Note: the PDK is modified. The flow below ran on ASAP7 with modified .lib files, in which the cells' delays, pin capacitances and power were randomly rescaled. The results are therefore not those of the original ASAP7. The other PDK files (.lef, .gds, wire RC) are unchanged.

## config.mk

```make
export PLATFORM = asap7
export DESIGN_NAME = video_timing_gen
export DESIGN_NICKNAME = d
export VERILOG_FILES = /design/src/rtl/video_timing_gen.sv
export SDC_FILE = /design/constraint.sdc
export NUM_CORES = 1
export LEC_CHECK = 0
export BUFFER_PORTS_ARGS = -buffer_cell BUFx2_ASAP7_75t_R
export CAP_MARGIN = 40
export CORE_MARGIN = 0.75
export CORE_UTILIZATION = 35
export CORNER = TC
export DETAILED_ROUTE_END_ITERATION = 8
export PLACE_DENSITY = 0.55
export SETUP_SLACK_MARGIN = 40.0
export SYNTH_ARGS = -nofsm -noshare
export SYNTH_HDL_FRONTEND = slang
export SYNTH_SLANG_ARGS = --single-unit
export TC_NLDM_LIB_FILES = /design/modified/asap7sc7p5t_AO_RVT_TT_nldm_211120.lib /design/modified/asap7sc7p5t_INVBUF_RVT_TT_nldm_220122.lib /design/modified/asap7sc7p5t_OA_RVT_TT_nldm_211120.lib /design/modified/asap7sc7p5t_SIMPLE_RVT_TT_nldm_211120.lib /design/modified/asap7sc7p5t_SEQ_RVT_TT_nldm_220123.lib
```

## constraint.sdc

```tcl
# times in ps, capacitances in fF
create_clock -name clk_i -period 685 [get_ports clk_i]
set_input_delay 102.75 -clock clk_i [delete_from_list [all_inputs] [get_ports clk_i]]
set_output_delay 102.75 -clock clk_i [all_outputs]
set_load 2 [all_outputs]
```

## src/rtl/video_timing_gen.sv

```systemverilog
// -----------------------------------------------------------------------------
// video_timing_gen
//
// Programmable video raster generator. Two counters walk the raster
// (h_cnt across a line, v_cnt down the frame). Every line is laid out as
// active, front porch, sync, back porch, and the frame uses the same order
// counted in lines. Sync, data-enable, pixel coordinates, a test pattern and
// a frame-start strobe are decoded from the counters and registered, so every
// output lags the counter state it describes by one clock.
//
// Run control: en_i starts the raster from pixel (0,0). Dropping en_i lets
// the current frame finish before the outputs return to idle. Raising en_i
// again before that frame ends resumes with no gap.
//
// Optional feature (macro VTG_BORDER_EN): when defined, the outermost active
// rows and columns are forced to white on top of whatever pattern is selected.
// When undefined, data_o carries the pattern only.
//
// Ports:
//   clk_i          pixel clock
//   rst_i          synchronous active-high reset
//   en_i           run request, level-sensitive
//   mode_i         pattern: 0 black, 1 colour bars, 2 gradient, 3 checkerboard
//   hsync_o        horizontal sync, active level HS_POL
//   vsync_o        vertical sync, active level VS_POL
//   de_o           active-video enable
//   data_o         pixel {R,G,B}, R in the MSBs, COLOR_W bits per channel
//   x_o            active pixel column (0 outside active video)
//   y_o            active line (0 outside active video)
//   frame_start_o  one-cycle pulse on the output cycle of pixel (0,0)
// -----------------------------------------------------------------------------
module video_timing_gen #(
    parameter int   H_ACTIVE   = 1920,
    parameter int   H_FP       = 88,
    parameter int   H_SYNC     = 44,
    parameter int   H_BP       = 148,
    parameter int   V_ACTIVE   = 1080,
    parameter int   V_FP       = 4,
    parameter int   V_SYNC     = 5,
    parameter int   V_BP       = 36,
    parameter logic HS_POL     = 1'b1,
    parameter logic VS_POL     = 1'b1,
    parameter int   COLOR_W    = 8,
    parameter int   CHECK_LOG2 = 5
) (
    input  logic                          clk_i,
    input  logic                          rst_i,
    input  logic                          en_i,
    input  logic [1:0]                    mode_i,
    output logic                          hsync_o,
    output logic                          vsync_o,
    output logic                          de_o,
    output logic [3*COLOR_W-1:0]          data_o,
    output logic [$clog2(H_ACTIVE)-1:0]   x_o,
    output logic [$clog2(V_ACTIVE)-1:0]   y_o,
    output logic                          frame_start_o
);

    localparam int H_TOTAL = H_ACTIVE + H_FP + H_SYNC + H_BP;
    localparam int V_TOTAL = V_ACTIVE + V_FP + V_SYNC + V_BP;
    localparam int HW      = $clog2(H_TOTAL);
    localparam int VW      = $clog2(V_TOTAL);
    localparam int XW      = $clog2(H_ACTIVE);
    localparam int YW      = $clog2(V_ACTIVE);
    localparam int DW      = 3 * COLOR_W;

    localparam logic [HW-1:0] H_ACT_C = HW'(H_ACTIVE);
    localparam logic [HW-1:0] HS_BEG  = HW'(H_ACTIVE + H_FP);
    localparam logic [HW-1:0] HS_END  = HW'(H_ACTIVE + H_FP + H_SYNC - 1);
    localparam logic [HW-1:0] H_LAST  = HW'(H_TOTAL - 1);
    localparam logic [VW-1:0] V_ACT_C = VW'(V_ACTIVE);
    localparam logic [VW-1:0] VS_BEG  = VW'(V_ACTIVE + V_FP);
    localparam logic [VW-1:0] VS_END  = VW'(V_ACTIVE + V_FP + V_SYNC - 1);
    localparam logic [VW-1:0] V_LAST  = VW'(V_TOTAL - 1);

    localparam logic [XW-1:0] BAR_W_C = XW'(H_ACTIVE / 8);
    // Single-bit masks that pick coordinate bit CHECK_LOG2; a mask of zero
    // (square larger than the raster) simply yields a constant colour.
    localparam logic [XW-1:0] X_CHK   = XW'(1 << CHECK_LOG2);
    localparam logic [YW-1:0] Y_CHK   = YW'(1 << CHECK_LOG2);

`ifdef VTG_BORDER_EN
    localparam logic [XW-1:0] X_LAST  = XW'(H_ACTIVE - 1);
    localparam logic [YW-1:0] Y_LAST  = YW'(V_ACTIVE - 1);
`endif

    typedef enum logic [1:0] {
        IDLE,
        RUN,
        STOP
    } state_t;

    state_t state;
    state_t state_nxt;

    logic [HW-1:0]      h_cnt;
    logic [VW-1:0]      v_cnt;
    logic [1:0]         mode_q;
    logic [1:0]         mode_eff;

    logic               h_last;
    logic               v_last;
    logic               frame_origin;
    logic               active;
    logic               in_hsync;
    logic               in_vsync;
    logic [XW-1:0]      x_cur;
    logic [YW-1:0]      y_cur;

    logic [2:0]         bar_idx;
    logic [2:0]         bar_rgb;
    logic [COLOR_W-1:0] grad;
    logic               chk;
    logic [DW-1:0]      pix;

    logic               hs_nxt;
    logic               vs_nxt;
    logic               de_nxt;
    logic [DW-1:0]      data_nxt;
    logic [XW-1:0]      x_nxt;
    logic [YW-1:0]      y_nxt;
    logic               fs_nxt;

    assign h_last       = (h_cnt == H_LAST);
    assign v_last       = (v_cnt == V_LAST);
    assign frame_origin = (h_cnt == '0) && (v_cnt == '0);
    assign active       = (h_cnt < H_ACT_C) && (v_cnt < V_ACT_C);
    assign in_hsync     = (h_cnt >= HS_BEG) && (h_cnt <= HS_END);
    // v_cnt only moves when h_cnt wraps, so vsync edges land on h_cnt = 0.
    assign in_vsync     = (v_cnt >= VS_BEG) && (v_cnt <= VS_END);
    assign x_cur        = h_cnt[XW-1:0];
    assign y_cur        = v_cnt[YW-1:0];

    // Pixel (0,0) has to use the mode being latched on this very cycle,
    // otherwise the first pixel of a frame would show the previous mode.
    assign mode_eff     = frame_origin ? mode_i : mode_q;

    always_ff @(posedge clk_i) begin
        if (rst_i) begin
            state <= IDLE;
        end else begin
            state <= state_nxt;
        end
    end

    // RUN->STOP never halts the counters; STOP waits for the final counter
    // state of the frame so the sink always sees whole frames.
    always_comb begin
        state_nxt = state;
        case (state)
            IDLE: if (en_i) state_nxt = RUN;
            RUN:  if (!en_i) state_nxt = STOP;
            STOP: begin
                if (en_i) begin
                    state_nxt = RUN;
                end else if (h_last && v_last) begin
                    state_nxt = IDLE;
                end
            end
            default: state_nxt = IDLE;
        endcase
    end

    // Counters are held at zero while idle, so the IDLE->RUN edge leaves
    // them at (0,0) ready for the first pixel.
    always_ff @(posedge clk_i) begin
        if (rst_i || state == IDLE) begin
            h_cnt <= '0;
            v_cnt <= '0;
        end else if (h_last) begin
            h_cnt <= '0;
            v_cnt <= v_last ? '0 : v_cnt + VW'(1);
        end else begin
            h_cnt <= h_cnt + HW'(1);
        end
    end

    always_ff @(posedge clk_i) begin
        if (rst_i) begin
            mode_q <= 2'd0;
        end else if (frame_origin) begin
            mode_q <= mode_i;
        end
    end

    assign bar_idx = 3'(x_cur / BAR_W_C);
    assign grad    = COLOR_W'(x_cur);
    assign chk     = (|(x_cur & X_CHK)) ^ (|(y_cur & Y_CHK));

    always_comb begin
        bar_rgb = 3'b000;
        case (bar_idx)
            3'd0:    bar_rgb = 3'b111;
            3'd1:    bar_rgb = 3'b110;
            3'd2:    bar_rgb = 3'b011;
            3'd3:    bar_rgb = 3'b010;
            3'd4:    bar_rgb = 3'b101;
            3'd5:    bar_rgb = 3'b100;
            3'd6:    bar_rgb = 3'b001;
            default: bar_rgb = 3'b000;
        endcase
    end

    always_comb begin
        pix = '0;
        case (mode_eff)
            2'd1:    pix = {{COLOR_W{bar_rgb[2]}}, {COLOR_W{bar_rgb[1]}}, {COLOR_W{bar_rgb[0]}}};
            2'd2:    pix = {grad, grad, grad};
            2'd3:    pix = chk ? {DW{1'b1}} : {DW{1'b0}};
            default: pix = '0;
        endcase
`ifdef VTG_BORDER_EN
        if (x_cur == '0 || x_cur == X_LAST || y_cur == '0 || y_cur == Y_LAST) begin
            pix = {DW{1'b1}};
        end
`endif
    end

    // Idle values are the defaults; they are overridden only while the
    // raster is running (RUN or STOP).
    always_comb begin
        hs_nxt   = ~HS_POL;
        vs_nxt   = ~VS_POL;
        de_nxt   = 1'b0;
        data_nxt = '0;
        x_nxt    = '0;
        y_nxt    = '0;
        fs_nxt   = 1'b0;
        if (state != IDLE) begin
            hs_nxt = in_hsync ? HS_POL : ~HS_POL;
            vs_nxt = in_vsync ? VS_POL : ~VS_POL;
            de_nxt = active;
            fs_nxt = active && frame_origin;
            if (active) begin
                data_nxt = pix;
                x_nxt    = x_cur;
                y_nxt    = y_cur;
            end
        end
    end

    always_ff @(posedge clk_i) begin
        if (rst_i) begin
            hsync_o       <= ~HS_POL;
            vsync_o       <= ~VS_POL;
            de_o          <= 1'b0;
            data_o        <= '0;
            x_o           <= '0;
            y_o           <= '0;
            frame_start_o <= 1'b0;
        end else begin
            hsync_o       <= hs_nxt;
            vsync_o       <= vs_nxt;
            de_o          <= de_nxt;
            data_o        <= data_nxt;
            x_o           <= x_nxt;
            y_o           <= y_nxt;
            frame_start_o <= fs_nxt;
        end
    end

endmodule

```

## asap7_excerpts/config.mk

```make
# Excerpt of asap7/config.mk
# A value set with ?= is a default, which the design's own settings replace.
export DONT_USE_CELLS          = *x1p*_ASAP7* *xp*_ASAP7*
export DONT_USE_CELLS          += SDF* ICG*
export IO_PLACER_H             ?= M4
export IO_PLACER_V             ?= M5
export MIN_ROUTING_LAYER       ?= M2
export MIN_CLK_ROUTING_LAYER   ?= M4
export MAX_ROUTING_LAYER       ?= M7
```

## asap7_excerpts/tech.lef

```lef
# Excerpt of asap7/lef/asap7_tech_1x_201209.lef
LAYER M2
  TYPE ROUTING ;
  DIRECTION HORIZONTAL ;
  WIDTH 0.018 ;
  PITCH 0.045 0.036 ;
END M2
LAYER M3
  TYPE ROUTING ;
  DIRECTION VERTICAL ;
  PITCH 0.036 ;
  WIDTH 0.018 ;
END M3
LAYER M4
  TYPE ROUTING ;
  DIRECTION HORIZONTAL ;
  PITCH 0.048 ;
  WIDTH 0.024 ;
END M4
LAYER M5
  TYPE ROUTING ;
  DIRECTION VERTICAL ;
  PITCH 0.048 ;
  WIDTH 0.024 ;
END M5
LAYER M6
  TYPE ROUTING ;
  DIRECTION HORIZONTAL ;
  PITCH 0.064 ;
  WIDTH 0.032 ;
END M6
LAYER M7
  TYPE ROUTING ;
  DIRECTION VERTICAL ;
  PITCH 0.064 ;
  WIDTH 0.032 ;
  TYPE ROUTING ;
  DIRECTION VERTICAL ;
END M7
# Excerpt of asap7/lef/asap7sc7p5t_28_R_1x_220121a.lef
SITE asap7sc7p5t
  CLASS CORE ;
  SIZE 0.054 BY 0.270 ;
END asap7sc7p5t
```

## asap7_excerpts/setRC.tcl

```tcl
# Excerpt of asap7/setRC.tcl
# kohm/um and fF/um, for estimates until the routed wires are extracted.
set_layer_rc -layer M2 -resistance 4.62311E-02 -capacitance 1.84542E-01
set_layer_rc -layer M3 -resistance 3.63251E-02 -capacitance 1.53955E-01
set_layer_rc -layer M4 -resistance 2.03083E-02 -capacitance 1.89434E-01
set_layer_rc -layer M5 -resistance 1.93005E-02 -capacitance 1.71593E-01
set_layer_rc -layer M6 -resistance 1.18619E-02 -capacitance 1.76146E-01
set_layer_rc -layer M7 -resistance 1.25311E-02 -capacitance 1.47030E-01
set_wire_rc -signal -resistance 3.23151E-02 -capacitance 1.73323E-01
set_wire_rc -clock -resistance 5.13971E-02 -capacitance 1.44549E-01
```

## asap7_excerpts/modified/cells.lib

```liberty
/* modified .lib: these are not the original PDK's values */
/* An excerpt, not the whole library; the values are the modified ones that the flow read. Cells:
   for some kinds of gate, the type with the most total area after synthesis of run 1. Some cells of
   the worst setup path after synthesis of run 1 are included. Some of that path's arcs have their
   delay table, with only the index points near the path's slews and loads. Where several tables fit
   an arc's edges, the slowest sets its delay; tables that set no delay on this path are left out.
   The other tables are samples, cut to their first index points. All files have the units and
   conditions of the first. Everything else is left out. */
/* /design/modified/asap7sc7p5t_AO_RVT_TT_nldm_211120.lib (modified) */
library (asap7sc7p5t_AO_RVT_TT_nldm_211120) {
  delay_model : table_lookup;
  capacitive_load_unit (1,ff);
  leakage_power_unit : "1pW";
  time_unit : "1ps";
  voltage_unit : "1V";
  nom_voltage : 0.7;
  lu_table_template (delay_template_7x7_x1) {
    variable_1 : input_net_transition;
    variable_2 : total_output_net_capacitance;
  }
  cell (AO21x1_ASAP7_75t_R) {
    area : 0.08748;
    leakage_power () {
      value : 209.906;
    }
    pin (Y) {
      direction : output;
      function : "(A1 * A2) + (B)";
      timing () {
        related_pin : "A1";
        timing_sense : positive_unate;
        timing_type : combinational;
        cell_rise (delay_template_7x7_x1) {
          index_1 ("5, 10, 20");
          index_2 ("0.72, 1.44, 2.88");
          values ( \
            "18.8479, 22.5473, 29.2694", \
            "20.1003, 23.7979, 30.5138", \
            "22.4008, 26.1023, 32.8319" \
          );
        }
      }
    }
    pin (A1) {
      direction : input;
      capacitance : 0.45038;
    }
    pin (A2) {
      direction : input;
      capacitance : 0.461716;
    }
    pin (B) {
      direction : input;
      capacitance : 0.462297;
    }
  }
}
/* /design/modified/asap7sc7p5t_INVBUF_RVT_TT_nldm_220122.lib (modified) */
library (asap7sc7p5t_INVBUF_RVT_TT_nldm_211120) {
  lu_table_template (delay_template_7x7_x1) {
    variable_1 : input_net_transition;
    variable_2 : total_output_net_capacitance;
  }
  power_lut_template (power_template_7x7_x1) {
    variable_1 : input_transition_time;
    variable_2 : total_output_net_capacitance;
  }
  cell (BUFx6f_ASAP7_75t_R) {
    area : 0.1458;
    leakage_power () {
      value : 343.788;
    }
    pin (Y) {
      direction : output;
      function : "A";
      timing () {
        related_pin : "A";
        timing_sense : positive_unate;
        timing_type : combinational;
        cell_fall (delay_template_7x7_x1) {
          index_1 ("10, 20, 40");
          index_2 ("5.76, 11.52, 23.04");
          values ( \
            "17.3445, 20.6221, 26.4698", \
            "20.4266, 23.7046, 29.5384", \
            "25.754, 29.1459, 35.0275" \
          );
        }
      }
    }
    pin (A) {
      direction : input;
      capacitance : 1.20287;
    }
  }
  cell (INVx1_ASAP7_75t_R) {
    area : 0.04374;
    leakage_power () {
      value : 47.5777;
    }
    pin (Y) {
      direction : output;
      function : "!A";
      timing () {
        related_pin : "A";
        timing_sense : negative_unate;
        timing_type : combinational;
        cell_rise (delay_template_7x7_x1) {
          index_1 ("5, 10, 20");
          index_2 ("0.72, 1.44");
          values ( \
            "10.7061, 15.2539", \
            "13.484, 18.0046", \
            "17.9695, 23.6663" \
          );
        }
      }
      internal_power () {
        related_pin : "A";
        rise_power (power_template_7x7_x1) {
          index_1 ("5, 10, 20");
          index_2 ("0.72, 1.44, 2.88");
          values ( \
            "0.23221, 0.238286, 0.24239", \
            "0.222013, 0.227745, 0.2295", \
            "0.218437, 0.22206, 0.229263" \
          );
        }
      }
    }
    pin (A) {
      direction : input;
      capacitance : 0.545537;
    }
  }
}
/* /design/modified/asap7sc7p5t_OA_RVT_TT_nldm_211120.lib (modified) */
library (asap7sc7p5t_OA_RVT_TT_nldm_211120) {
  lu_table_template (delay_template_7x7_x1) {
    variable_1 : input_net_transition;
    variable_2 : total_output_net_capacitance;
  }
  cell (OA21x2_ASAP7_75t_R) {
    area : 0.10206;
    leakage_power () {
      value : 177.822;
    }
    pin (Y) {
      direction : output;
      function : "(A1 * B) + (A2 * B)";
      timing () {
        related_pin : "A1";
        timing_sense : positive_unate;
        timing_type : combinational;
        cell_rise (delay_template_7x7_x1) {
          index_1 ("5, 10, 20");
          index_2 ("1.44, 2.88, 5.76");
          values ( \
            "19.1418, 22.4886, 28.2975", \
            "20.522, 23.8665, 29.6682", \
            "23.526, 26.8198, 32.6317" \
          );
        }
      }
    }
    pin (A1) {
      direction : input;
      capacitance : 0.432654;
    }
    pin (A2) {
      direction : input;
      capacitance : 0.456215;
    }
    pin (B) {
      direction : input;
      capacitance : 0.44667;
    }
  }
}
/* /design/modified/asap7sc7p5t_SIMPLE_RVT_TT_nldm_211120.lib (modified) */
library (asap7sc7p5t_SIMPLE_RVT_TT_nldm_211120) {
  lu_table_template (delay_template_7x7_x1) {
    variable_1 : input_net_transition;
    variable_2 : total_output_net_capacitance;
  }
  power_lut_template (power_template_7x7_x1) {
    variable_1 : input_transition_time;
    variable_2 : total_output_net_capacitance;
  }
  cell (AND2x4_ASAP7_75t_R) {
    area : 0.1458;
    pin (Y) {
      direction : output;
      function : "(A * B)";
      timing () {
        related_pin : "B";
        timing_sense : positive_unate;
        timing_type : combinational;
        cell_rise (delay_template_7x7_x1) {
          index_1 ("20, 40");
          index_2 ("2.88, 5.76, 11.52");
          values ( \
            "22.6758, 26.1398, 32.2317", \
            "27.4244, 30.9751, 37.1648" \
          );
        }
      }
    }
    pin (A) {
      direction : input;
      capacitance : 1.00236;
    }
    pin (B) {
      direction : input;
      capacitance : 0.966689;
    }
  }
  cell (AND3x1_ASAP7_75t_R) {
    area : 0.08748;
    leakage_power () {
      value : 141.064;
    }
    pin (Y) {
      direction : output;
      function : "(A * B * C)";
      internal_power () {
        related_pin : "C";
        rise_power (power_template_7x7_x1) {
          index_1 ("5, 10, 20");
          index_2 ("0.72, 1.44");
          values ( \
            "0.1798, 0.187643", \
            "0.173888, 0.181371", \
            "0.165171, 0.171961" \
          );
        }
      }
    }
    pin (A) {
      direction : input;
      capacitance : 0.57796;
    }
    pin (B) {
      direction : input;
      capacitance : 0.541955;
    }
    pin (C) {
      direction : input;
      capacitance : 0.541244;
    }
  }
  cell (NAND2x1_ASAP7_75t_R) {
    area : 0.08748;
    leakage_power () {
      value : 78.4625;
    }
    pin (Y) {
      direction : output;
      function : "(!A) + (!B)";
      timing () {
        related_pin : "A";
        timing_sense : negative_unate;
        timing_type : combinational;
        cell_rise (delay_template_7x7_x1) {
          index_1 ("5, 10, 20");
          index_2 ("0.72, 1.44");
          values ( \
            "11.2073, 14.4086", \
            "13.0599, 16.3663", \
            "17.0108, 20.2549" \
          );
        }
      }
    }
    pin (A) {
      direction : input;
      capacitance : 0.861459;
    }
    pin (B) {
      direction : input;
      capacitance : 0.861588;
    }
  }
  cell (NOR2x1_ASAP7_75t_R) {
    area : 0.08748;
    leakage_power () {
      value : 77.139;
    }
    pin (Y) {
      direction : output;
      function : "(!A * !B)";
      timing () {
        related_pin : "A";
        timing_sense : negative_unate;
        timing_type : combinational;
        cell_rise (delay_template_7x7_x1) {
          index_1 ("5, 10");
          index_2 ("0.72, 1.44, 2.88");
          values ( \
            "11.4902, 14.9637, 21.8065", \
            "13.3517, 16.8526, 23.731" \
          );
        }
      }
    }
    pin (A) {
      direction : input;
      capacitance : 0.981333;
    }
    pin (B) {
      direction : input;
      capacitance : 0.996836;
    }
  }
  cell (OR3x1_ASAP7_75t_R) {
    area : 0.08748;
    leakage_power () {
      value : 124.471;
    }
    pin (Y) {
      direction : output;
      function : "(A) + (B) + (C)";
    }
    pin (A) {
      direction : input;
      capacitance : 0.65066;
    }
    pin (B) {
      direction : input;
      capacitance : 0.608368;
    }
    pin (C) {
      direction : input;
      capacitance : 0.608683;
    }
  }
  cell (OR4x2_ASAP7_75t_R) {
    area : 0.11664;
    pin (Y) {
      direction : output;
      function : "(A) + (B) + (C) + (D)";
      timing () {
        related_pin : "D";
        timing_sense : positive_unate;
        timing_type : combinational;
        cell_fall (delay_template_7x7_x1) {
          index_1 ("20, 40");
          index_2 ("1.44, 2.88");
          values ( \
            "53.1808, 58.3531", \
            "56.8796, 62.0653" \
          );
        }
      }
    }
    pin (A) {
      direction : input;
      capacitance : 0.653677;
    }
    pin (B) {
      direction : input;
      capacitance : 0.606735;
    }
    pin (C) {
      direction : input;
      capacitance : 0.603156;
    }
    pin (D) {
      direction : input;
      capacitance : 0.622312;
    }
  }
  cell (OR5x2_ASAP7_75t_R) {
    area : 0.13122;
    pin (Y) {
      direction : output;
      function : "(A) + (B) + (C) + (D) + (E)";
      timing () {
        related_pin : "E";
        timing_sense : positive_unate;
        timing_type : combinational;
        cell_fall (delay_template_7x7_x1) {
          index_1 ("5, 10, 20");
          index_2 ("2.88, 5.76");
          values ( \
            "66.9702, 75.9303", \
            "68.2376, 77.1929", \
            "70.3404, 79.2613" \
          );
        }
      }
    }
    pin (A) {
      direction : input;
      capacitance : 0.568816;
    }
    pin (B) {
      direction : input;
      capacitance : 0.516426;
    }
    pin (C) {
      direction : input;
      capacitance : 0.514397;
    }
    pin (D) {
      direction : input;
      capacitance : 0.516067;
    }
    pin (E) {
      direction : input;
      capacitance : 0.556812;
    }
  }
  cell (XNOR2x1_ASAP7_75t_R) {
    area : 0.17496;
    pin (Y) {
      direction : output;
      function : "(A * B) + (!A * !B)";
      timing () {
        related_pin : "B";
        timing_sense : negative_unate;
        timing_type : combinational;
        when : "!A";
        cell_rise (delay_template_7x7_x1) {
          index_1 ("20, 40");
          index_2 ("0.72, 1.44, 2.88");
          values ( \
            "16.7678, 20.5184, 27.3517", \
            "21.0547, 25.5094, 33.3931" \
          );
        }
      }
    }
    pin (A) {
      direction : input;
      capacitance : 1.56515;
    }
    pin (B) {
      direction : input;
      capacitance : 1.56184;
    }
  }
  cell (XNOR2x2_ASAP7_75t_R) {
    area : 0.16038;
    leakage_power () {
      value : 328.786;
    }
    pin (Y) {
      direction : output;
      function : "(A * B) + (!A * !B)";
    }
    pin (A) {
      direction : input;
      capacitance : 1.00183;
    }
    pin (B) {
      direction : input;
      capacitance : 0.968558;
    }
  }
}
/* /design/modified/asap7sc7p5t_SEQ_RVT_TT_nldm_220123.lib (modified) */
library (asap7sc7p5t_SEQ_RVT_TT_nldm_220123) {
  lu_table_template (delay_template_7x7) {
    variable_1 : input_net_transition;
    variable_2 : total_output_net_capacitance;
  }
  power_lut_template (passive_power_template_7x1) {
    variable_1 : input_transition_time;
  }
  cell (DFFHQNx1_ASAP7_75t_R) {
    area : 0.2916;
    leakage_power () {
      value : 395.148;
    }
    pin (QN) {
      direction : output;
      function : "IQN";
      timing () {
        related_pin : "CLK";
        timing_sense : non_unate;
        timing_type : rising_edge;
        cell_fall (delay_template_7x7) {
          index_1 ("5, 10");
          index_2 ("0.72, 1.44");
          values ( \
            "44.4886, 49.6165", \
            "46.1926, 51.3192" \
          );
        }
      }
    }
    pin (CLK) {
      direction : input;
      capacitance : 0.498473;
      internal_power () {
        when : "(!D * !QN)";
        fall_power (passive_power_template_7x1) {
          index_1 ("5, 10");
          values ( \
            "0.700081, 0.695894" \
          );
        }
      }
    }
    pin (D) {
      direction : input;
      capacitance : 0.586763;
    }
    ff (IQN,IQNN) {
      clocked_on : "CLK";
      next_state : "!D";
    }
  }
}
```

# results with the modified .lib
## Yosys cells after proc, flatten, opt, wreduce, memory -nomap -nowiden

Cells that the tools add are included.

- Bits in registers: 77
- Latch bits: 0
- Input bits: 5
- Memory bits (writable): 0
- Bits in read-only memories: 0
- Logic and storage cells: 67
- Memories kept: 0

- Bitwise operators: 3
- Equality and inequality tests: 16
- Reductions and logical operators: 16
- Add/sub/neg operators: 2
- Divide/modulo/power cells: 1
- Muxes and demuxes: 12
- Magnitude comparators: 6
- $mul: 0
- Shifts and indexed selects: 0

Operator list:

| operator | count |
|---|---|
| $pmux W24 S3 | 1 |
| $mux W24 | 1 |
| $pmux W3 S7 | 1 |
| $add A12 B1 Y12 const B | 1 |
| $eq A12 B12 Y1 const B | 1 |
| $ge A12 B11 Y1 const B | 1 |
| $le A12 B12 Y1 const B | 1 |
| $logic_not A12 Y1 | 1 |
| $lt A12 B11 Y1 const B | 1 |
| $add A11 B1 Y11 const B | 1 |
| $div A11 B8 Y11 const B | 1 |
| $eq A11 B11 Y1 const B | 1 |
| $ge A11 B11 Y1 const B | 1 |
| $le A11 B11 Y1 const B | 1 |
| $logic_not A11 Y1 | 1 |
| $lt A11 B11 Y1 const B | 1 |
| $mux W11 | 1 |
| $mux W2 | 5 |
| $eq A3 B3 Y1 const B | 3 |
| $eq A2 B2 Y1 const B | 3 |
| $eq A3 B2 Y1 const B | 2 |
| $logic_and A1 B1 Y1 | 6 |
| $pmux W2 S3 | 1 |
| $eq A2 B1 Y1 const B | 2 |
| 13 further kinds | 17 |

## Depth between registers and ports, before layout

Gate-level depths: netlist of run 1.

- Depth after elaboration: 5
- Depth in mapped cells: 8
- Mapped depth without buffers: 6

## Worst setup path after synthesis of run 1

OpenSTA, ideal clock, no wires.

- Path type: reg-to-reg
- From: register h_cnt[4]
- To: register h_cnt[11]
- Slack: 376.7 ps
- Cell stages (with the launch flop): 7
- Library setup time: 15.7 ps
- Required time: 669.3 ps
- Buffers on the path: 1
- Data arrival time: 292.6 ps
- Cells stage by stage: DFFHQNx1 -> BUFx6f -> OR5x2 -> OR4x2 -> OR4x2 -> XNOR2x1 -> AND2x4

- Word-level cells in the longest chain between the ends: 2

Ends and longest elaborated chain:

| item | line | source |
|---|---|---|
| start, declared | 96 | `logic [HW-1:0] h_cnt;` |
| start signal, assigned | 174 | `h_cnt <= h_cnt + HW'(1);` |
| parallel branches: the longest is 2 deep, another holds $add A12 B1 Y12 | n/a |  |

Parallel ways; which one is timed is not known.
A chain may end at the register's enable or synchronous reset.

## Worst setup path after layout of run 1

- From: register h_cnt[7]
- To: register data_o[7]

- Word-level cells in the longest chain between the ends: 5

Ends and longest elaborated chain:

| item | line | source |
|---|---|---|
| parallel branches: the longest is 5 deep, another holds $div A11 B8 Y11 | n/a |  |
| end signal, assigned | 255 | `data_o <= data_nxt;` |
| end, declared | 53 | `output logic [3*COLOR_W-1:0] data_o,` |

Parallel ways; which one is timed is not known.

## The excerpt's cells in the synthesized netlist of run 1

Instances and area:

| cell type | count | total area (um^2) |
|---|---|---|
| DFFHQNx1 | 77 | 22.453 |
| INVx1 | 71 | 3.106 |
| AND3x1 | 31 | 2.712 |
| OA21x2 | 21 | 2.143 |
| NOR2x1 | 16 | 1.400 |
| NAND2x1 | 14 | 1.225 |
| XNOR2x2 | 7 | 1.123 |
| BUFx6f | 7 | 1.021 |
| AO21x1 | 11 | 0.962 |
| OR3x1 | 8 | 0.700 |
| XNOR2x1 | 2 | 0.350 |
| OR4x2 | 2 | 0.233 |
| AND2x4 | 1 | 0.146 |
| OR5x2 | 1 | 0.131 |
| types not in the excerpt (26) | 108 | 11.912 |
| total | 377 | 49.616 |

## Cell delays on the worst setup path before layout of run 1

OpenSTA, ideal clock, no wires.

- Path type: reg-to-reg
- Clock arrival at the launching flip-flop: 0.0 ps

Arcs:

| cell type | arc | transitions | slew at the input (ps) | fanout | load capacitance (fF) | cell delay (ps) |
|---|---|---|---|---|---|---|
| DFFHQNx1 | CLK to QN | rise to fall | 0.0 | 1 | 1.20 | 46.2 |
| BUFx6f | A to Y | fall to fall | 22.4 | 9 | 6.10 | 21.3 |
| OR5x2 | E to Y | fall to fall | 10.3 | 5 | 3.50 | 70.2 |
| OR4x2 | D to Y | fall to fall | 30.7 | 4 | 2.59 | 59.3 |
| OR4x2 | D to Y | fall to fall | 23.7 | 2 | 2.09 | 56.2 |
| XNOR2x1 | B to Y | fall to rise | 21.6 | 1 | 0.97 | 18.4 |
| AND2x4 | B to Y | rise to rise | 24.5 | 1 | 0.59 | 21.0 |

- Data arrival time: 292.6 ps
- Required time: 669.3 ps
- Slack: 376.7 ps

# results with the modified .lib
==> summary.txt, run 1 <==
CTS
  – CTS root buf: BUFx4
  – CTS resizes: 0
  – Postcts setup bufs: 0
  – Worst-path clk slew: 22 ps
  – Clk sinks: 77
  – Total CTS buffers: 9
  – CTS Hold Bufs: 0
  – CTS tree: done
  – Worst-Skew Late Latency: 55 ps
  – H-tree lvl count: 3
  – Clock Path Buffers: 2

Logic synthesis
  – Synth top area cells: DFFHQNx1 (45%), INVx1 (6.3%), AND3x1 (5.5%)
  – Top cell type's share of synthesized area: 0.4525
  – Yosys top cell by area: DFFHQNx1
  – Syn nets: 382
  – Syn Inst Count: 377
  – Sequential area share after synthesis: 0.4525
  – Mapped Area: 49.62 µm²
  – Yosys Warn Count: 1
  – Post-synth cell types: 40
  – Post-Synthesis Mean Instance Area: 0.1316 µm²
  – #FFs+latches synth: 77

Setup path
  – Startpoint Class: flip-flop
  – Req. time, crit path: 736 ps
  – R2R setup slack: 301 ps
  – Crit path capture type: flip-flop
  – Worst r2r path cells: 6
  – R2R Path End: data_o[7]$_SDFF_PP0_
  – Critical path startpoint: h_cnt[7]$_SDFF_PP0_
  – CP Data Arrival Time: 434 ps
  – Worst R2R Start: h_cnt[7]$_SDFF_PP0_
  – WS Path Type: reg -> reg
  – Maximum fanout along the worst path: 24

STA
  – Max_slew headroom: 0.5961
  – Final min period: 383.7 ps
  – FMAX: 2.606 GHz
  – Skew final: 3.849 ps
  – Setup TNS after final layout: 0 ps
  – Slew Limit Fails: 0
  – Fin crit share: 0.5601
  – Final Hold Viols: 0
  – Final Setup Violations: 0
  – RSZ-0062 raised after global routing: no
  – Worst-margin pin slew: 129.2 ps

Floorplan
  – Die Span X: 13.41 µm
  – Row Count: 43
  – Die area: 179.7 µm²
  – Starting density of the core: 0.3597
  – I/O pin cnt: 55
  – Core Region: 137.9 µm²
  – Die H: 13.41 µm

Cells and area
  – Most frequent cells in the layout: DFFHQNx1 (77), INVx1 (71), BUFx2 (55)
  – Final Util: 0.3994
  – Commonest non-fill, non-tap cell in the layout: DFFHQNx1
  – N_diodes: 0
  – Share of cells above drive strength 1: 0.3270
  – NumNets Final: 422
  – Area Overhead vs Synth: 11.02%

Global route
  – GRT overflow: 0
  – GRT Overall Usage: 0.06277
  – Largest net degree at the start of global routing: 25
  – First-pass GRT wire length: 1.411 mm
  – Vias in the first global route: 2,986

Placement
  – Port-buffer cells: 54
  – GP Congestion: 0.5486
  – Final HPWL DP: 637.4 µm

Detailed routing
  – Pre-antenna DRT Iters: 4
  – Routed vias: 3,152
  – DRT iter0 DRCs: 61
  – Final wirelength: 882 µm
  – Wire per inst: 1.736 µm
  – Residual DRC count: 0
  – ANT nets after route: 0
  – Vias/cell: 6.205

Run status
  – Run status: completed

Run
  – # Max-Cap Violations: 0

Pwr
  – VDD IR max: 1.670 mV
  – PwrDens: 4879 nW/µm²
  – Pleak: 0.06908 µW

Worst hold path
  – Hold path endpoint: state[1]$_SDFFE_PP0P_
  – Hold Crit Class: in -> reg
  – Hold_sp: en_i
  – Worst hold stages: 2
==> layer usage <==
| metal | wire [µm] | vias to the layer above | global-route usage |
|---|---|---|---|
| M7 | 0 | - | 0 |
| M6 | 0 | 0 | 0 |
| M5 | 28 | 0 | 0.02558 |
| M4 | 76 | 39 | 0.02574 |
| M3 | 404 | 160 | 0.1168 |
| M2 | 372 | 1640 | 0.1402 |
| M1 | - | 1313 | - |
==> state kept, by name, summed over array words and instances, names as in the netlist <==
name,flops
mode_q,2
frame_start_o,1
y_o,11
data_o,24
h_cnt,12
v_cnt,11
vsync_o,1
x_o,11
state,2
de_o,1
hsync_o,1
==> cell usage after synthesis <==
cell and instances:
DFFHQNx1 77, INVx1 71, AND3x1 31, OA21x2 21, NOR2x1 16, AND2x2 15, AND4x1 14, NAND2x1 14
OAI21x1 12, AO21x1 11, BUFx2 11, OR3x1 8, BUFx6f 7, OA211x2 7, XNOR2x2 7, AND5x1 5
AOI21x1 5, AO22x1 4, AO22x2 4, BUFx3 4, OR2x2 4, AOI211x1 3, NOR3x1 3, OR4x1 3
BUFx5 2, OR4x2 2, XNOR2x1 2, XOR2x2 2, AND2x4 1, AND3x2 1, AND4x2 1, AO221x1 1
AO32x1 1, AOI221x1 1, BUFx4f 1, INVx5 1, NAND2x2 1, OAI22x1 1, OR5x1 1, OR5x2 1
==> cell type report <==
class / count / area, µm²
Clock buffer: 12 / 1.225
Clock inverter: 4 / 0.3208
Fill cell: 675 / 82.84
Inverter: 72 / 3.208
Multi-Input combinational cell: 203 / 21.43
Sequential cell: 77 / 22.45
Tap cell: 86 / 2.508
Timing Repair Buffer: 54 / 3.937
==> per-stage QoR <==
stage,cell area [µm²],power [µW],hold slack [ps],instances,setup WS [ps]
detailed placement,53.54,185.5,64.56,492,269.8
global route,55.08,275.3,52.49,508,289.7
finish,55.08,268.7,56.86,508,301.3
floorplan,49.62,183.7,59.51,377,376.7
CTS,55.08,270.6,54.01,508,306.6
global placement,53.54,185.3,64.38,492,276.0
==> cells by family after synthesis <==
| family | synth area share |
|---|---|
| xor+xnor | 0.03614 |
| compound gates | 0.1643 |
| simple gates | 0.2316 |
| buf+inv | 0.1155 |
| flops | 0.4525 |
==> power by group <==
part	total, µW	internal [µW]	switching, µW
registers	166	164	1.30
logic	13.0	6.64	6.33
clock network	90.0	43.0	47.0
==> critical path: stages (launching register included) <==
cell      delay, ps
DFFHQNx1        101
OR4x1            61
AND4x2           37
NAND2x2          48
INVx5            20
OA211x2          60
AO22x2           41
==> worst max-delay path by stage <==
stage | to | slack (ps) | cells past startpoint
5_1_grt | data_o[2]$_SDFF_PP0_ | 290 | 6
3_3_place_gp | data_o[7]$_SDFF_PP0_ | 276 | 7
4_1_cts | data_o[7]$_SDFF_PP0_ | 307 | 6
6_report | data_o[7]$_SDFF_PP0_ | 301 | 6
3_5_place_dp | data_o[7]$_SDFF_PP0_ | 270 | 7
2_1_floorplan | h_cnt[11]$_SDFF_PP0_ | 377 | 6
No activity file was read; power rests on OpenSTA's default activity.
==> run 2, diff against run 1 <==
PLACE_DENSITY = 0.57   (was 0.55)
clock period = 330 ps   (was 685 ps; I/O delays follow)
# results with the modified .lib
==> run 2 against run 1 <==
  * Via count rose by 4.9%
  * Critical path depth shrank 1
  * Routed wire length grew 2.5%
  * Sequential cell count did not move
  * Die area is the same
  * Critical endpoint is now h_cnt[11]$_SDFF_PP0_
  * Highest routed layer unchanged
==> summary.txt, run 2 (synthesis results as in run 1) <==
STA
  – Worst-margin pin slew: 97.68 ps (was 129.2 ps)
  – FMAX: 3.498 GHz (was 2.606 GHz)
  – Final Setup Violations: 0 (unchanged)
  – Final Hold Viols: 0 (unchanged)
  – Setup TNS after final layout: 0 ps (unchanged)
  – Skew final: 3.627 ps (was 3.849 ps)
  – Setup ws final: 44.10 ps (was 301.3 ps)
  – Max_slew headroom: 0.6948 (was 0.5961)
  – Slew Limit Fails: 0 (unchanged)
  – Hold WS: 5.637 ps (was 56.86 ps)
  – Final min period: 285.9 ps (was 383.7 ps)
  – Fin crit share: 0.8664 (was 0.5601)
  – RSZ-0062 raised after global routing: no (unchanged)

CTS
  – Clock Path Buffers: 2 (unchanged)
  – CTS tree: done (unchanged)
  – Worst-path clk slew: 21 ps (was 22 ps)
  – Total CTS buffers: 9 (unchanged)
  – Worst-Skew Late Latency: 56 ps (was 55 ps)
  – Clk sinks: 77 (unchanged)
  – CTS root buf: BUFx4 (unchanged)
  – H-tree lvl count: 3 (unchanged)

Placement
  – Final HPWL DP: 670.4 µm (was 637.4 µm)
  – GP Congestion: 0.5807 (was 0.5486)
  – Placed cell areas: 55.20 µm² (was 53.54 µm²)
  – Pre-CTS setup slack: 33.46 ps (was 269.8 ps)
  – Port-buffer cells: 54 (unchanged)

Floorplan
  – Die Span X: 13.41 µm (unchanged)
  – Row Count: 43 (unchanged)
  – Core Region: 137.9 µm² (unchanged)
  – Starting density of the core: 0.3597 (unchanged)
  – Die H: 13.41 µm (unchanged)
  – Die area: 179.7 µm² (unchanged)
  – I/O pin cnt: 55 (unchanged)

Setup path
  – Maximum fanout along the worst path: 2 (was 24)
  – Worst R2R Start: h_cnt[0]$_SDFF_PP0_ (was h_cnt[7]$_SDFF_PP0_)
  – CP Data Arrival Time: 339 ps (was 434 ps)
  – Req. time, crit path: 383 ps (was 736 ps)
  – R2R setup slack: 44 ps (was 301 ps)
  – R2R Path End: h_cnt[11]$_SDFF_PP0_ (was data_o[7]$_SDFF_PP0_)
  – Worst r2r path cells: 5 (was 6)
  – WS Path Type: reg -> reg (unchanged)
  – Crit path capture type: flip-flop (unchanged)
  – Startpoint Class: flip-flop (unchanged)

Global route
  – First-pass GRT wire length: 1.424 mm (was 1.411 mm)
  – Largest net degree at the start of global routing: 25 (unchanged)
  – GRT overflow: 0 (unchanged)
  – GRT Overall Usage: 0.06445 (was 0.06277)
  – Vias in the first global route: 3,031 (was 2,986)

Cells and area
  – Multi-input logic area: 21.75 µm² (was 21.43 µm²)
  – Design area: 57.63 µm² (was 55.08 µm²)
  – Share of cells above drive strength 1: 0.3803 (was 0.3270)
  – Most frequent cells in the layout: DFFHQNx1 (73), INVx1 (71), BUFx2 (57) (was DFFHQNx1 (77), INVx1 (71), BUFx2 (55))
  – Max reg flops: 24 (unchanged)
  – Fill count: 692 (was 675)
  – NumNets Final: 450 (was 422)
  – N_diodes: 0 (unchanged)
  – Commonest non-fill, non-tap cell in the layout: DFFHQNx1 (unchanged)
  – Leading registers by flop count: data_o (24), h_cnt (12) (unchanged)
  – FF/Latch Area: 22.51 µm² (was 22.45 µm²)
  – Largest Register: data_o (unchanged)
  – Final Util: 0.4179 (was 0.3994)
  – Area Overhead vs Synth: 16.16% (was 11.02%)

Detailed routing
  – Routed vias: 3,307 (was 3,152)
  – Residual DRC count: 0 (unchanged)
  – Wire per inst: 1.696 µm (was 1.736 µm)
  – Final wirelength: 904 µm (was 882 µm)
  – Pre-antenna DRT Iters: 4 (unchanged)
  – DRT iter0 DRCs: 49 (was 61)
  – Vias/cell: 6.205 (about the same)
  – ANT nets after route: 0 (unchanged)

Worst hold path
  – Hold_sp: rst_i (was en_i)
  – Hold path endpoint: state[1]$_SDFFE_PP0P_ (unchanged)
  – Hold Crit Class: in -> reg (unchanged)
  – Worst hold stages: 2 (unchanged)

Run
  – # Max-Cap Violations: 0 (unchanged)

Pwr
  – Pleak: 0.07426 µW (was 0.06908 µW)
  – PwrDens: 9387 nW/µm² (was 4879 nW/µm²)
  – VDD IR max: 2.839 mV (was 1.670 mV)

Run status
  – Run status: completed (unchanged)
## run 2: per-layer routing
metal	GRT usage	routed length, µm
M2	0.1327	349
M5	0.02699	40
M7	0	0
M4	0.03537	87
M3	0.1221	426
M6	0	0
## run 2: worst max-delay path by stage
stage | cells past startpoint | end | startpoint
2_1_floorplan | 6 | h_cnt[11]$_SDFF_PP0_ | h_cnt[0]$_SDFF_PP0_
3_3_place_gp | 6 | v_cnt[0]$_SDFFE_PP0P_ | h_cnt[8]$_SDFF_PP0_
3_5_place_dp | 6 | data_o[2]$_SDFF_PP0_ | h_cnt[7]$_SDFF_PP0_
4_1_cts | 5 | h_cnt[11]$_SDFF_PP0_ | h_cnt[0]$_SDFF_PP0_
5_1_grt | 5 | h_cnt[11]$_SDFF_PP0_ | h_cnt[0]$_SDFF_PP0_
6_report | 5 | h_cnt[11]$_SDFF_PP0_ | h_cnt[0]$_SDFF_PP0_
## run 2: power breakdown
group / internal, µW / switching, µW / total, µW
Sequential: 342 / 1.91 / 344
Combinational: 15.6 / 14.7 / 30.4
Clock: 75.4 / 91.7 / 167
Total: 433 / 108 / 541
## run 2: through the flow
step	power [µW]	cells
2_1_floorplan	381.3	377
3_3_place_gp	386.7	511
3_5_place_dp	386.7	511
4_1_cts	544.2	527
5_1_grt	554.0	533
6_report	541.0	533
## run 2: repair_timing
action                                 CTS  global route
pin swaps                                1             2
hold buffers                             1             0
gates cloned                             0             1
endpoints found under the hold margin    1             0
setup endpoints to repair               23            15
resized for setup                        2             5
setup buffers                            2             5
## run 2: layout make-up
cell class | instances | share of cell area
Clock buffer | 11 | 0.01847
Clock inverter | 2 | 0.003289
Inverter | 72 | 0.05565
Multi-Input combinational cell | 204 | 0.3774
Sequential cell | 77 | 0.3906
Tap cell | 86 | 0.04351
Timing Repair Buffer | 81 | 0.1111
## run 2: critical path, cell delays in order (launching register included)
cell and delay [ps]:
DFFHQNx1 54, OR5x2 70, OR4x2 57, OR4x2 52, XNOR2x1 29, AND2x4 21
==> run 3, diff against run 2 <==
PLACE_DENSITY = 0.62   (was 0.57)
clock period = 285 ps   (was 330 ps; I/O delays follow)
# results with the modified .lib
==> run 3 against run 2 <==
  * Die area unchanged
  * Final cell count up 5.4%
  * Sequential cell count unchanged
  * Routed wire length unchanged
  * Core utilization up 2.7 points
  * Fmax up 4.0%
  * Hold slack better by 3.5 ps
  * Sequential power up 15%
  * Cell area up 6.5%
  * Power up 19%
  * Non-clock buffer count up 27
  * First-iteration DRC count up 22%
  * Largest cell class is now multi-input combinational cells
==> summary.txt, run 3 (synthesis results as in run 1) <==
Detailed routing
  – Routed vias: 3,443 (was 3,307)
  – DR WL M4: 67 µm (was 87 µm)
  – ANT nets after route: 0 (unchanged)
  – Final wirelength: 904 µm (unchanged)
  – Vias/cell: 6.126 (was 6.205)
  – DRT iter0 DRCs: 60 (was 49)
  – M3 WL: 423 µm (was 426 µm)
  – Residual DRC count: 0 (unchanged)
  – DR top layer: M5 (unchanged)
  – WL M2: 378 µm (was 349 µm)
  – Wire per inst: 1.609 µm (was 1.696 µm)
  – Pre-antenna DRT Iters: 4 (unchanged)

Pwr
  – PwrDens: 10,540 nW/µm² (was 9387 nW/µm²)
  – Pleak: 0.08074 µW (was 0.07426 µW)
  – VDD IR max: 3.441 mV (was 2.839 mV)

Global route
  – GRT Overall Usage: 0.06350 (was 0.06445)
  – First-pass GRT wire length: 1.452 mm (was 1.424 mm)
  – Vias in the first global route: 3,173 (was 3,031)
  – GRT overflow: 0 (unchanged)
  – Largest net degree at the start of global routing: 14 (was 25)

Setup path
  – R2R Path End: h_cnt[11]$_SDFF_PP0_ (unchanged)
  – Startpoint Class: flip-flop (unchanged)
  – R2R setup slack: 10 ps (was 44 ps)
  – Req. time, crit path: 336 ps (was 383 ps)
  – Worst r2r path cells: 5 (unchanged)
  – CP Data Arrival Time: 326 ps (was 339 ps)
  – WS Path Type: reg -> reg (unchanged)
  – Maximum fanout along the worst path: 2 (unchanged)
  – Crit path capture type: flip-flop (unchanged)
  – Worst R2R Start: h_cnt[3]$_SDFF_PP0_ (was h_cnt[0]$_SDFF_PP0_)

STA
  – RSZ-0062 raised after global routing: yes (was no)
  – Final Hold Viols: 0 (unchanged)
  – Fin crit share: 0.9650 (was 0.8664)
  – Worst-margin pin slew: 80.59 ps (was 97.68 ps)
  – Slew Limit Fails: 0 (unchanged)
  – Skew final: 3.836 ps (was 3.627 ps)
  – Final min period: 275.0 ps (was 285.9 ps)
  – FMAX: 3.636 GHz (was 3.498 GHz)
  – Hold WS: 9.128 ps (was 5.637 ps)
  – Final Setup Violations: 0 (unchanged)
  – Max_slew headroom: 0.7482 (was 0.6948)

Floorplan
  – Row Count: 43 (unchanged)
  – Die H: 13.41 µm (unchanged)
  – I/O pin cnt: 55 (unchanged)
  – Core Region: 137.9 µm² (unchanged)
  – Starting density of the core: 0.3597 (unchanged)
  – Die Span X: 13.41 µm (unchanged)
  – Die area: 179.7 µm² (unchanged)

Cells and area
  – Design area: 61.35 µm² (was 57.63 µm²)
  – N_diodes: 0 (unchanged)
  – Leading registers by flop count: data_o (24), h_cnt (12) (unchanged)
  – Area Overhead vs Synth: 23.65% (was 16.16%)
  – Multi-input logic area: 22.72 µm² (was 21.75 µm²)
  – Max reg flops: 24 (unchanged)
  – Most frequent cells in the layout: DFFHQNx1 (77), INVx1 (71), BUFx2 (56) (was DFFHQNx1 (73), INVx1 (71), BUFx2 (57))
  – Fill count: 677 (was 692)
  – FF/Latch Area: 22.45 µm² (was 22.51 µm²)
  – Commonest non-fill, non-tap cell in the layout: DFFHQNx1 (unchanged)
  – Share of cells above drive strength 1: 0.4307 (was 0.3803)
  – NumNets Final: 477 (was 450)
  – Largest Register: data_o (unchanged)

CTS
  – Clk sinks: 77 (unchanged)
  – Total CTS buffers: 9 (unchanged)
  – Clock Path Buffers: 2 (unchanged)
  – H-tree lvl count: 3 (unchanged)
  – Worst-path clk slew: 21 ps (about the same)
  – CTS tree: done (unchanged)
  – CTS root buf: BUFx4 (unchanged)
  – Worst-Skew Late Latency: 55 ps (was 56 ps)

Placement
  – Port-buffer cells: 54 (unchanged)
  – Final HPWL DP: 678.5 µm (was 670.4 µm)
  – GP Congestion: 0.5829 (was 0.5807)
  – Placed cell areas: 57.40 µm² (was 55.20 µm²)

Run status
  – Run status: completed (unchanged)

Worst hold path
  – Worst hold stages: 3 (was 2)
  – Hold_sp: en_i (was rst_i)
  – Hold Crit Class: in -> reg (unchanged)
  – Hold path endpoint: state[1]$_SDFFE_PP0P_ (unchanged)

Run
  – # Max-Cap Violations: 0 (unchanged)
[run 3: area by class of cell]
cell class,count,share of cell area
multi-input cells,204,0.3702
clock buffers,11,0.01877
clock inverters,4,0.005466
repair buffers,108,0.1464
inverters,72,0.05228
well taps,86,0.04087
flip-flops and latches,77,0.3660
[run 3: through the flow]
stage,worst slack (ps),cells,setup TNS [ps],total power (µW),util
after floorplan,-19.56,377,-39.81,442.4,-
after global placement,2.519,530,0,448.2,0.4162
after detailed placement,0.6258,530,0,448.4,0.4162
after CTS,9.742,553,0,647.1,0.4359
after global routing,5.685,562,0,661.1,0.4448
final,9.967,562,0,646.4,0.4448
[run 3: per-layer routing]
layer / track usage / up-vias
M4: 0.01948 / 40
M1: - / 1424
M6: 0 / 0
M2: 0.1413 / 1804
M3: 0.1242 / 175
M7: 0 / -
M5: 0.02488 / 0
[run 3: repair_timing]
item,4_1_cts,5_1_grt
setup endpoints to repair,42,39
pin swaps,16,22
gates resized for setup,8,9
hold endpoints to repair,1,1
gates cloned,1,0
hold buffers,1,1
setup buffers,6,8
[run 3: power breakdown]
| part | switching [µW] | internal (µW) | total, µW | leakage [µW] |
|---|---|---|---|---|
| logic | 18.1 | 21.0 | 39.1 | 0.0502 |
| registers | 2.13 | 395 | 397 | 0.0291 |
| clock network | 111 | 99.1 | 210 | 0.00149 |
| total | 131 | 515 | 646 | 0.0807 |
[run 3: critical path, cell delays in order, from the launching register on]
cell,delay [ps]
DFFHQNx1,54
OR5x2,66
OR4x2,49
OR4x2,52
XNOR2x1,30
AND2x4,20
[run 3: how the worst max path moves through the flow]
| stage | from | endpoint | slack, ps | cells after the start |
|---|---|---|---|---|
| after floorplan | h_cnt[0]$_SDFF_PP0_ | h_cnt[11]$_SDFF_PP0_ | -20 | 6 |
| after global placement | h_cnt[10]$_SDFF_PP0_ | data_o[7]$_SDFF_PP0_ | 3 | 6 |
| after detailed placement | h_cnt[10]$_SDFF_PP0_ | data_o[7]$_SDFF_PP0_ | 0.6 | 6 |
| after CTS | h_cnt[4]$_SDFF_PP0_ | h_cnt[11]$_SDFF_PP0_ | 10 | 5 |
| after global routing | h_cnt[3]$_SDFF_PP0_ | h_cnt[11]$_SDFF_PP0_ | 6 | 5 |
| final | h_cnt[3]$_SDFF_PP0_ | h_cnt[11]$_SDFF_PP0_ | 10 | 5 |
